File: src/rtl/omp_pkg.sv
// Shared types and defaults for the OMP sequencer: state encoding, termination codes, size defaults.
package omp_pkg;

  localparam int unsigned N_MAX_DEF = 64;
  localparam int unsigned M_MAX_DEF = 8;
  localparam int unsigned K_MAX_DEF = 16;
  localparam int unsigned DW_DEF    = 96;
  localparam int unsigned EW_DEF    = 48;

  typedef enum logic [3:0] {
    IDLE,
    CHK,
    INIT,
    A_GO,
    A_WAIT,
    LATCH,
    B_GO,
    B_WAIT,
    NEXT,
    FIN
  } omp_state_e;

  localparam logic [1:0] ERR_OK   = 2'd0;
  localparam logic [1:0] ERR_CFG  = 2'd1;
  localparam logic [1:0] ERR_ATOM = 2'd2;
  localparam logic [1:0] ERR_STOP = 2'd3;

endpackage

File: src/rtl/omp_init_copy.sv
// Copies y words 0..m_cfg-1 into residual rows; the write trails the read by the y memory latency.
module omp_init_copy #(
  parameter  int unsigned M_MAX = 8,
  localparam int unsigned MW    = $clog2(M_MAX)
) (
  input  logic          clk,
  input  logic          rst_n,
  input  logic          en,
  input  logic [MW:0]   m_cfg,
  output logic [MW-1:0] y_addr,
  output logic [MW-1:0] r_addr,
  output logic          r_we,
  output logic          last_c
);

  logic [MW:0] cnt;

  // cnt runs 0..m_cfg while enabled; the final count is the drain cycle for the last write
  always_ff @(posedge clk or negedge rst_n) begin
    if (!rst_n) begin
      cnt    <= '0;
      r_addr <= '0;
      r_we   <= 1'b0;
    end else begin
      cnt    <= en ? cnt + (MW+1)'(1) : '0;
      r_we   <= en && (cnt < m_cfg);
      r_addr <= en ? cnt[MW-1:0] : '0;
    end
  end

  assign y_addr = cnt[MW-1:0];
  assign last_c = en && (cnt == m_cfg);

endmodule

File: src/rtl/omp_seq_gen.sv
// OMP iteration sequencer: validates config, seeds the residual, then alternates atom-select and
// orthogonalisation engines. Optional early stop on residual energy under RESIDUAL_STOP_EN.
module omp_seq_gen
  import omp_pkg::*;
#(
  parameter  int unsigned N_MAX = N_MAX_DEF,
  parameter  int unsigned M_MAX = M_MAX_DEF,
  parameter  int unsigned K_MAX = K_MAX_DEF,
  parameter  int unsigned DW    = DW_DEF,
  parameter  int unsigned EW    = EW_DEF,
  localparam int unsigned LW    = $clog2(N_MAX),
  localparam int unsigned MW    = $clog2(M_MAX),
  localparam int unsigned KW    = $clog2(K_MAX + 1)
) (
  input  logic             clk,
  input  logic             rst_n,
  input  logic             start,
  input  logic             abort,
  input  logic [LW:0]      n_cfg,
  input  logic [MW:0]      m_cfg,
  input  logic [KW-1:0]    k_cfg,
  input  logic [EW-1:0]    thr,
  output logic [MW-1:0]    y_addr,
  input  logic [DW-1:0]    y_rdata,
  output logic [MW-1:0]    r_addr,
  output logic [DW-1:0]    r_wdata,
  output logic             r_we,
  output logic             a_start,
  input  logic             a_done,
  input  logic [LW-1:0]    a_lambda,
  output logic             b_start,
  input  logic             b_done,
  input  logic [EW-1:0]    b_energy,
  output logic [N_MAX-1:0] sel_mask,
  output logic [LW-1:0]    lambda_out,
  output logic             lambda_we,
  output logic [KW-1:0]    iter,
  output logic             busy,
  output logic             done,
  output logic [KW-1:0]    final_k,
  output logic [1:0]       err
);

  omp_state_e       state, state_d;
  logic             busy_d, done_d, a_start_d, b_start_d, lambda_we_d;
  logic [N_MAX-1:0] sel_mask_d;
  logic [LW-1:0]    lambda_out_d;
  logic [KW-1:0]    iter_d, final_k_d;
  logic [1:0]       err_d;
  logic             copy_en, copy_last_c, cfg_bad_c, atom_bad_c;

`ifndef RESIDUAL_STOP_EN
  logic unused_stop;
  assign unused_stop = ^{thr, b_energy};
`endif

  assign copy_en = (state == INIT) && !abort;

  omp_init_copy #(.M_MAX(M_MAX)) u_copy (
    .clk    (clk),
    .rst_n  (rst_n),
    .en     (copy_en),
    .m_cfg  (m_cfg),
    .y_addr (y_addr),
    .r_addr (r_addr),
    .r_we   (r_we),
    .last_c (copy_last_c)
  );

  // y memory has one cycle of latency, so its data lines up with the delayed write address
  assign r_wdata = y_rdata;

  assign cfg_bad_c = (n_cfg == '0) || (32'(n_cfg) > N_MAX) ||
                     (m_cfg == '0) || (32'(m_cfg) > M_MAX) ||
                     (k_cfg == '0) || (32'(k_cfg) > K_MAX) ||
                     (32'(k_cfg) > 32'(m_cfg));
  assign atom_bad_c = (32'(a_lambda) >= 32'(n_cfg)) || sel_mask[a_lambda];

  always_ff @(posedge clk or negedge rst_n) begin
    if (!rst_n) begin
      state      <= IDLE;
      busy       <= 1'b0;
      done       <= 1'b0;
      a_start    <= 1'b0;
      b_start    <= 1'b0;
      lambda_we  <= 1'b0;
      lambda_out <= '0;
      sel_mask   <= '0;
      iter       <= '0;
      final_k    <= '0;
      err        <= ERR_OK;
    end else begin
      state      <= state_d;
      busy       <= busy_d;
      done       <= done_d;
      a_start    <= a_start_d;
      b_start    <= b_start_d;
      lambda_we  <= lambda_we_d;
      lambda_out <= lambda_out_d;
      sel_mask   <= sel_mask_d;
      iter       <= iter_d;
      final_k    <= final_k_d;
      err        <= err_d;
    end
  end

  // Next state plus next output values; strobes are raised on entry to the state that owns them
  always_comb begin
    state_d      = state;
    busy_d       = busy;
    done_d       = 1'b0;
    a_start_d    = 1'b0;
    b_start_d    = 1'b0;
    lambda_we_d  = 1'b0;
    lambda_out_d = lambda_out;
    sel_mask_d   = sel_mask;
    iter_d       = iter;
    final_k_d    = final_k;
    err_d        = err;

    unique case (state)
      IDLE: if (start) begin
        state_d    = CHK;
        busy_d     = 1'b1;
        sel_mask_d = '0;
        iter_d     = '0;
        final_k_d  = '0;
        err_d      = ERR_OK;
      end
      CHK: if (cfg_bad_c) begin
        state_d = FIN;
        err_d   = ERR_CFG;
        done_d  = 1'b1;
        busy_d  = 1'b0;
      end else begin
        state_d = INIT;
      end
      INIT: if (copy_last_c) begin
        state_d   = A_GO;
        a_start_d = 1'b1;
      end
      A_GO: state_d = A_WAIT;
      A_WAIT: if (a_done) begin
        if (atom_bad_c) begin
          state_d = FIN;
          err_d   = ERR_ATOM;
          done_d  = 1'b1;
          busy_d  = 1'b0;
        end else begin
          state_d              = LATCH;
          sel_mask_d[a_lambda] = 1'b1;
          lambda_out_d         = a_lambda;
          lambda_we_d          = 1'b1;
          final_k_d            = final_k + KW'(1);
        end
      end
      LATCH: begin
        state_d   = B_GO;
        b_start_d = 1'b1;
      end
      B_GO: state_d = B_WAIT;
      B_WAIT: if (b_done) begin
`ifdef RESIDUAL_STOP_EN
        if (b_energy < thr) begin
          state_d = FIN;
          err_d   = ERR_STOP;
          done_d  = 1'b1;
          busy_d  = 1'b0;
        end else begin
          state_d = NEXT;
        end
`else
        state_d = NEXT;
`endif
      end
      NEXT: if (iter == KW'(k_cfg - KW'(1))) begin
        state_d = FIN;
        done_d  = 1'b1;
        busy_d  = 1'b0;
      end else begin
        iter_d    = iter + KW'(1);
        state_d   = A_GO;
        a_start_d = 1'b1;
      end
      FIN: state_d = IDLE;
      default: state_d = IDLE;
    endcase

    // Abort discards any transition this cycle, including a coincident engine completion
    if (abort && (state != IDLE)) begin
      state_d      = IDLE;
      busy_d       = 1'b0;
      done_d       = 1'b0;
      a_start_d    = 1'b0;
      b_start_d    = 1'b0;
      lambda_we_d  = 1'b0;
      lambda_out_d = lambda_out;
      sel_mask_d   = sel_mask;
      iter_d       = iter;
      final_k_d    = final_k;
      err_d        = err;
    end
  end

endmodule

File: config.mk
export PLATFORM = asap7
export DESIGN_NAME = omp_seq_gen
export DESIGN_NICKNAME = d
export VERILOG_FILES = /design/src/rtl/omp_pkg.sv /design/src/rtl/omp_init_copy.sv /design/src/rtl/omp_seq_gen.sv
export SDC_FILE = /design/constraint.sdc
export NUM_CORES = 1
export LEC_CHECK = 0
export BUFFER_PORTS_ARGS = -buffer_cell BUFx2_ASAP7_75t_R
export CORE_MARGIN = 2
export CORE_UTILIZATION = 35
export CORNER = TC
export CTS_BUF_LIST = BUFx4_ASAP7_75t_R BUFx8_ASAP7_75t_R
export CTS_CLUSTER_DIAMETER = 15
export DETAILED_ROUTE_END_ITERATION = 8
export PLACE_DENSITY = 0.76
export SLEW_MARGIN = 10
export SYNTH_ARGS = -nofsm -noshare
export SYNTH_HDL_FRONTEND = slang
export SYNTH_SLANG_ARGS = --single-unit
File: constraint.sdc
# times in ps, capacitances in fF
create_clock -name clk -period 650 [get_ports clk]
set_input_delay 97.5 -clock clk [delete_from_list [all_inputs] [get_ports clk]]
set_output_delay 97.5 -clock clk [all_outputs]
set_load 3 [all_outputs]
* Word level (Yosys, flattened, before mapping) *
Index checks and enable logic that the tools add are counted.

storage, ports and cells
  bits in registers = 99
  input bits = 220
  output and inout bits = 190
  logic and storage cells = 133

cells by class
  add/subtract/negate cells = 4
  magnitude comparators = 8
  equality and inequality tests = 23
  muxes and demuxes = 53
  bitwise logic cells = 3
  reduce and logical (&&, ||, !) cells = 28

operators by type and width
  kind                                                                           number
  64-bit two-way mux                                                             3
  64-bit case mux with 2 select lines                                            1
  64-bit OR                                                                      1
  4-bit two-way mux                                                              9
  4-bit case mux with 9 select lines                                             1
  1-bit two-way mux                                                              22
  5-bit two-way mux                                                              4
  5-bit case mux with 2 select lines                                             2
  3-bit != test (second input constant)                                          6
  4-bit by 3-bit equality test with 1-bit output (second input constant)         4
  2-bit != test (second input constant)                                          6
  4-bit AND reduction                                                            3
  6-bit AND reduction                                                            2
  5-bit by 1-bit adder with 5-bit output (second input constant)                 2
  4-bit by 2-bit equality test with 1-bit output (second input constant)         2
  4-bit logical NOT                                                              2
  2-bit two-way mux                                                              4
  6-bit by 7-bit >= comparator with 1-bit output                                 1
  7-bit > comparator (second input constant)                                     1
  7-bit logical NOT                                                              1
  1-bit logical OR                                                               7
  6-bit by 7-bit less-than comparator with 1-bit output (second input constant)  1
  1-bit binary-select mux with 6-bit select                                      1
  1-bit demux with 6-bit select                                                  1
  other kinds (26)                                                               32

* Logic depth before layout (Yosys ltp) *
  depth in word-level cells = 10
  mapped depth = 12
  gate-level depth less buffers = 8

* Hierarchy *
Synthesis repeated with hierarchy kept, for this count alone.

unflattened totals
  cells, all modules = 690
  area total of the unflattened synthesis = 91.271 um^2

by module, submodules not included
  module         instances  cells an instance  area an instance (um^2)  sequential area each (um^2)
  omp_seq_gen    1          648                84.783                   34.496
  omp_init_copy  1          42                 6.488                    3.033

* Worst setup path after synthesis *
Ideal clock, no wire load.

  path type = input -> register
  start point = in a_lambda[1]
  end point = reg sel_mask[28]
  setup time = 21.2 ps
  arrival time = 380.5 ps
  data required time = 628.8 ps
  setup slack = 248.3 ps
  stages on the path = 11
  path buffers = 4
  cells stage by stage = BUFx6f BUFx4f AND2x2 AO222x2 OAI21x1 AND4x1 AO31x2 AND2x4 BUFx12f BUFx12f AO32x2

on the way
  word-level cells in the longest chain between the ends = 8
  elaborated cells between the ends (all ways) = 15
  those cells by class = order compare: 3; eq/ne: 1; mux: 7; bitwise: 1; reduce/logical: 3

RTL lines
  element                                                                                                                                               line                text
  start, declared                                                                                                                                       omp_seq_gen.sv:30   input logic [LW-1:0] a_lambda,
  6-bit by 7-bit less-than comparator with 1-bit output (not written as such) / 6-bit by 1-bit >= comparator with 1-bit output (equally long branches)  omp_seq_gen.sv:151  sel_mask_d[a_lambda] = 1'b1;
  1-bit logical AND (not written as such)                                                                                                               omp_seq_gen.sv:151
  1-bit two-way mux (not written as such)                                                                                                               omp_seq_gen.sv:151
  1-bit demux with 6-bit select                                                                                                                         omp_seq_gen.sv:151
  64-bit OR (no line)                                                                                                                                   --
  64-bit two-way mux                                                                                                                                    omp_seq_gen.sv:144  if (atom_bad_c) begin
  64-bit two-way mux                                                                                                                                    omp_seq_gen.sv:143  A_WAIT: if (a_done) begin
  64-bit case mux with 2 select lines                                                                                                                   omp_seq_gen.sv:121  unique case (state)
  end signal, assigned                                                                                                                                  omp_seq_gen.sv:100  sel_mask <= sel_mask_d;
  end, declared                                                                                                                                         omp_seq_gen.sv:34   output logic [N_MAX-1:0] sel_mask,

Parallel ways exist; a longest one is shown, timed or not. The select of a mux whose other input is x is not followed.
A chain may end at the register's enable or synchronous reset.

* Worst setup path in the final report *
  start point = in a_lambda[1]
  end point = reg lambda_out[5]

on the way
  word-level cells in the longest chain between the ends = 5
  elaborated cells between the ends (all ways) = 6
  those cells by class = order compare: 1; mux: 2; bitwise: 1; reduce/logical: 2

RTL lines
  element                                    line               text
  1-bit binary-select mux with 6-bit select  omp_seq_gen.sv:77  assign atom_bad_c = (32'(a_lambda) >= 32'(n_cfg)) || sel_mask[a_lambda];
  1-bit two-way mux (not written as such)    omp_seq_gen.sv:77
  1-bit logical OR *                         omp_seq_gen.sv:77
  1-bit inverter (no line) *                 --
  4-bit AND reduction (no line) *            --
  end signal, assigned                       omp_seq_gen.sv:99  lambda_out <= lambda_out_d;
  end, declared                              omp_seq_gen.sv:35  output logic [LW-1:0] lambda_out,

Mark *: on every way between the ends. The rest lies on a longest branch, timed or not. The select of a mux whose other input is x is not followed.

==> flow_summary.ini <==
[sta]
tightest_slew_ps = 213
finClkSkew_ps = 7.29
slew_violations = 0
fin_crit_sh_pct = 73.4
rsz0062_at_grt = false
final.min_clock_period_ps = 477
slew_headroom_pct = 33.6
timing.hold.ws_ps = 54.1
hold_violations = 0
fmax_mhz = 2100
tns_ps = 0
setup_viol = 0

[detailed_routing]
drc = 0
firstDrtPassIters = 4
vias_per_cell = 7.67
drt_iter0_drc = 205
routed_wl_um = 2370
vias = 7196
ant_nets = 0
route.detailed.wl_per_inst_um = 2.53

[pwr]
internal_power_w = 0.000312
power_frac_comb_pct = 49.2
pwr-share-seq_pct = 32.8
max-vdd-ir-drop_mv = 3.61
pwr-share-clk_pct = 18.0
switching_power_w = 0.000267
powerDensity_nw_per_um2 = 5740
switching_share_pct = 46.1
leakagePower_nw = 72.5

[clocking]
cts-root-buf = BUFx4
numCtsBuffers = 9
cts_resized = 0
htreeDepth = 3
cts.sinks = 99
clkTransAtPathRegs_ps = 32
cts_tree = built
insertion_delay_ps = 70
cts_buffer_depth = 2
post-cts-setup-buffers = 0
cts_hold_buf = 0

[floorplanning]
initial_core_util_pct = 35.9
rows = 59
core-area_um2 = 258
dieHeight_um = 20.3
die_area_um2 = 411
die_x_um = 20.3
io_pins = 410

[yosys]
synthFlopType = DFFASRHQNx1
yosys_register_bits = 99
async_flop_share_pct = 100
yosys_warnings = 1
synthCells = 713
ys_seq_area_share_pct = 40.5
avgSynthCellArea_um2 = 0.130
synth.distinct_cells = 43
synthesis.area_um2 = 92.6

[worst_setup_path]
crit_required_ps = 701
cp-end-kind = flip-flop
cp.arrival_ps = 529
crit_path_start_kind = input pin
worstReg2RegStart = state[2]
crit_path_max_fanout = 30
crit_type = in2reg
r2r_setup_slack_ps = 248
rr_worst_depth = 5
r2r_end = sel_mask[15]

[final_layout]
syn_to_final_growth_pct = 8.94
antennaDiodeCount = 0
fin_cells = 938
final_common_cell = BUFx2
layout_common_cells = BUFx2 (120), INVx1 (114), DFFASRHQNx1 (99), TIEHIx1 (99), AO21x1 (40)
drive_gt1_share_pct = 31.7
nets = 1035

[grt]
grt_pass1_vias = 6169
grt_usage_pct = 6.73
grt_max_degree = 69
grt_pass1_wl_um = 3500
grt_overflow = 0

[run]
drv_cap = 0

[min_path]
min-delay-start = a_lambda[5]
min_to = lambda_out[5]
hp-class = in2reg
hold_depth = 2

[run_status]
status = complete, no violations

[placement]
dp.cells = 922
dp_hpwl_um = 1790
gp_congestion = 0.573
portBuffers = 121
## final cells by class
type	count	area (um2)
multi-input cells	366	39.2
repair buffers	124	9.16
fillers	1251	157
well taps	118	3.44
inverters	116	5.10
tie cells	99	4.33
flip-flops and latches	99	37.5
clock inverters	6	1.11
clock buffers	10	1.02
## state kept, by name, summed over array words and instances (netlist names), 2 cells and up
name and flops:
err 2, final_k 5, sel_mask 64, state 4, u_copy.cnt 4, iter 5
lambda_out 6, u_copy.r_addr 3
## power by group through the flow
| stage | registers [W] | clock network (W) | logic [W] |
|---|---|---|---|
| floorplan | 0.000182 | 0 | 0.000275 |
| detailed placement | 0.000194 | 0 | 0.000285 |
| global placement | 0.000194 | 0 | 0.000282 |
| finish | 0.000190 | 0.000104 | 0.000285 |
| CTS | 0.000190 | 0.000105 | 0.000285 |
| global route | 0.000192 | 0.000110 | 0.000299 |
## layer usage
metal,routed length (um),GRT usage (%),part of all wire [%]
M4,385,3.46,16
M5,102,1.70,4.3
M7,0,0,0
M2,793,14.8,33
M6,5,0.354,0.21
M3,1090,12.9,46
## worst max-delay path, cell delays in order
cell and delay, ps:
BUFx2 61, INVx1 80, OR4x1 50, OA211x2 43, AO21x1 25, AND4x2 22, AND3x1 45, NAND2x1 57
OA21x2 35
## synth_stat cells (2+ instances only)
cell / count / area share [%]
OR5x1: 2 / 0.25
INVx1: 114 / 5.4
AOI21x1: 12 / 1.5
OAI21x1: 7 / 0.88
XOR2x2: 11 / 1.9
AO22x1: 19 / 2.7
AO221x1: 2 / 0.31
MAJx2: 5 / 0.71
AO21x1: 40 / 3.8
AO31x2: 2 / 0.50
INVx2: 2 / 0.13
AND3x1: 31 / 2.9
OR2x2: 9 / 0.85
OA21x2: 17 / 1.9
BUFx2: 120 / 9.4
BUFx3: 3 / 0.28
XNOR2x2: 2 / 0.35
NAND2x1: 16 / 1.5
NOR2x1: 23 / 2.2
BUFx6f: 2 / 0.31
NOR3x1: 3 / 0.52
OA211x2: 12 / 1.5
OR3x1: 23 / 2.2
AOI211x1: 2 / 0.38
OA31x2: 2 / 0.47
AO32x1: 31 / 3.9
BUFx12f: 5 / 1.4
OA22x2: 2 / 0.31
AND2x2: 30 / 2.8
DFFASRHQNx1: 99 / 41
AO32x2: 20 / 2.8
OR4x1: 23 / 2.5
AND4x1: 12 / 1.3
## cells by family after synthesis
logic type / synth area share, %
adder cells (fa/ha/maj): 0.708
XOR/XNOR: 2.25
buffers and inverters: 17.1
flip-flops: 40.5
AO/OA/AOI/OAI: 21.9
AND/OR/NAND/NOR: 17.5
other: 0.0472
## metrics by stage
stage / util [%] / power (W) / cell area [um2] / worst slack [ps]
after floorplan: - / 0.000457 / 96.9 / 248
after global placement: 38.3 / 0.000476 / 98.8 / 107
after detailed placement: 38.3 / 0.000479 / 98.8 / 106
after CTS: 39.1 / 0.000580 / 101 / 181
after global routing: 39.1 / 0.000601 / 101 / 164
final: 39.1 / 0.000579 / 101 / 173
## worst max-delay path by stage
stage | startpoint | endpoint | slack [ps]
after detailed placement | a_lambda[1] | lambda_out[0] | 106
after global routing | a_lambda[1] | lambda_out[5] | 164
after floorplan | a_lambda[1] | sel_mask[28] | 248
after global placement | a_lambda[1] | lambda_out[0] | 107
final | a_lambda[1] | lambda_out[5] | 173
after CTS | a_lambda[1] | lambda_out[0] | 181
(Power assumes the default switching activity.)
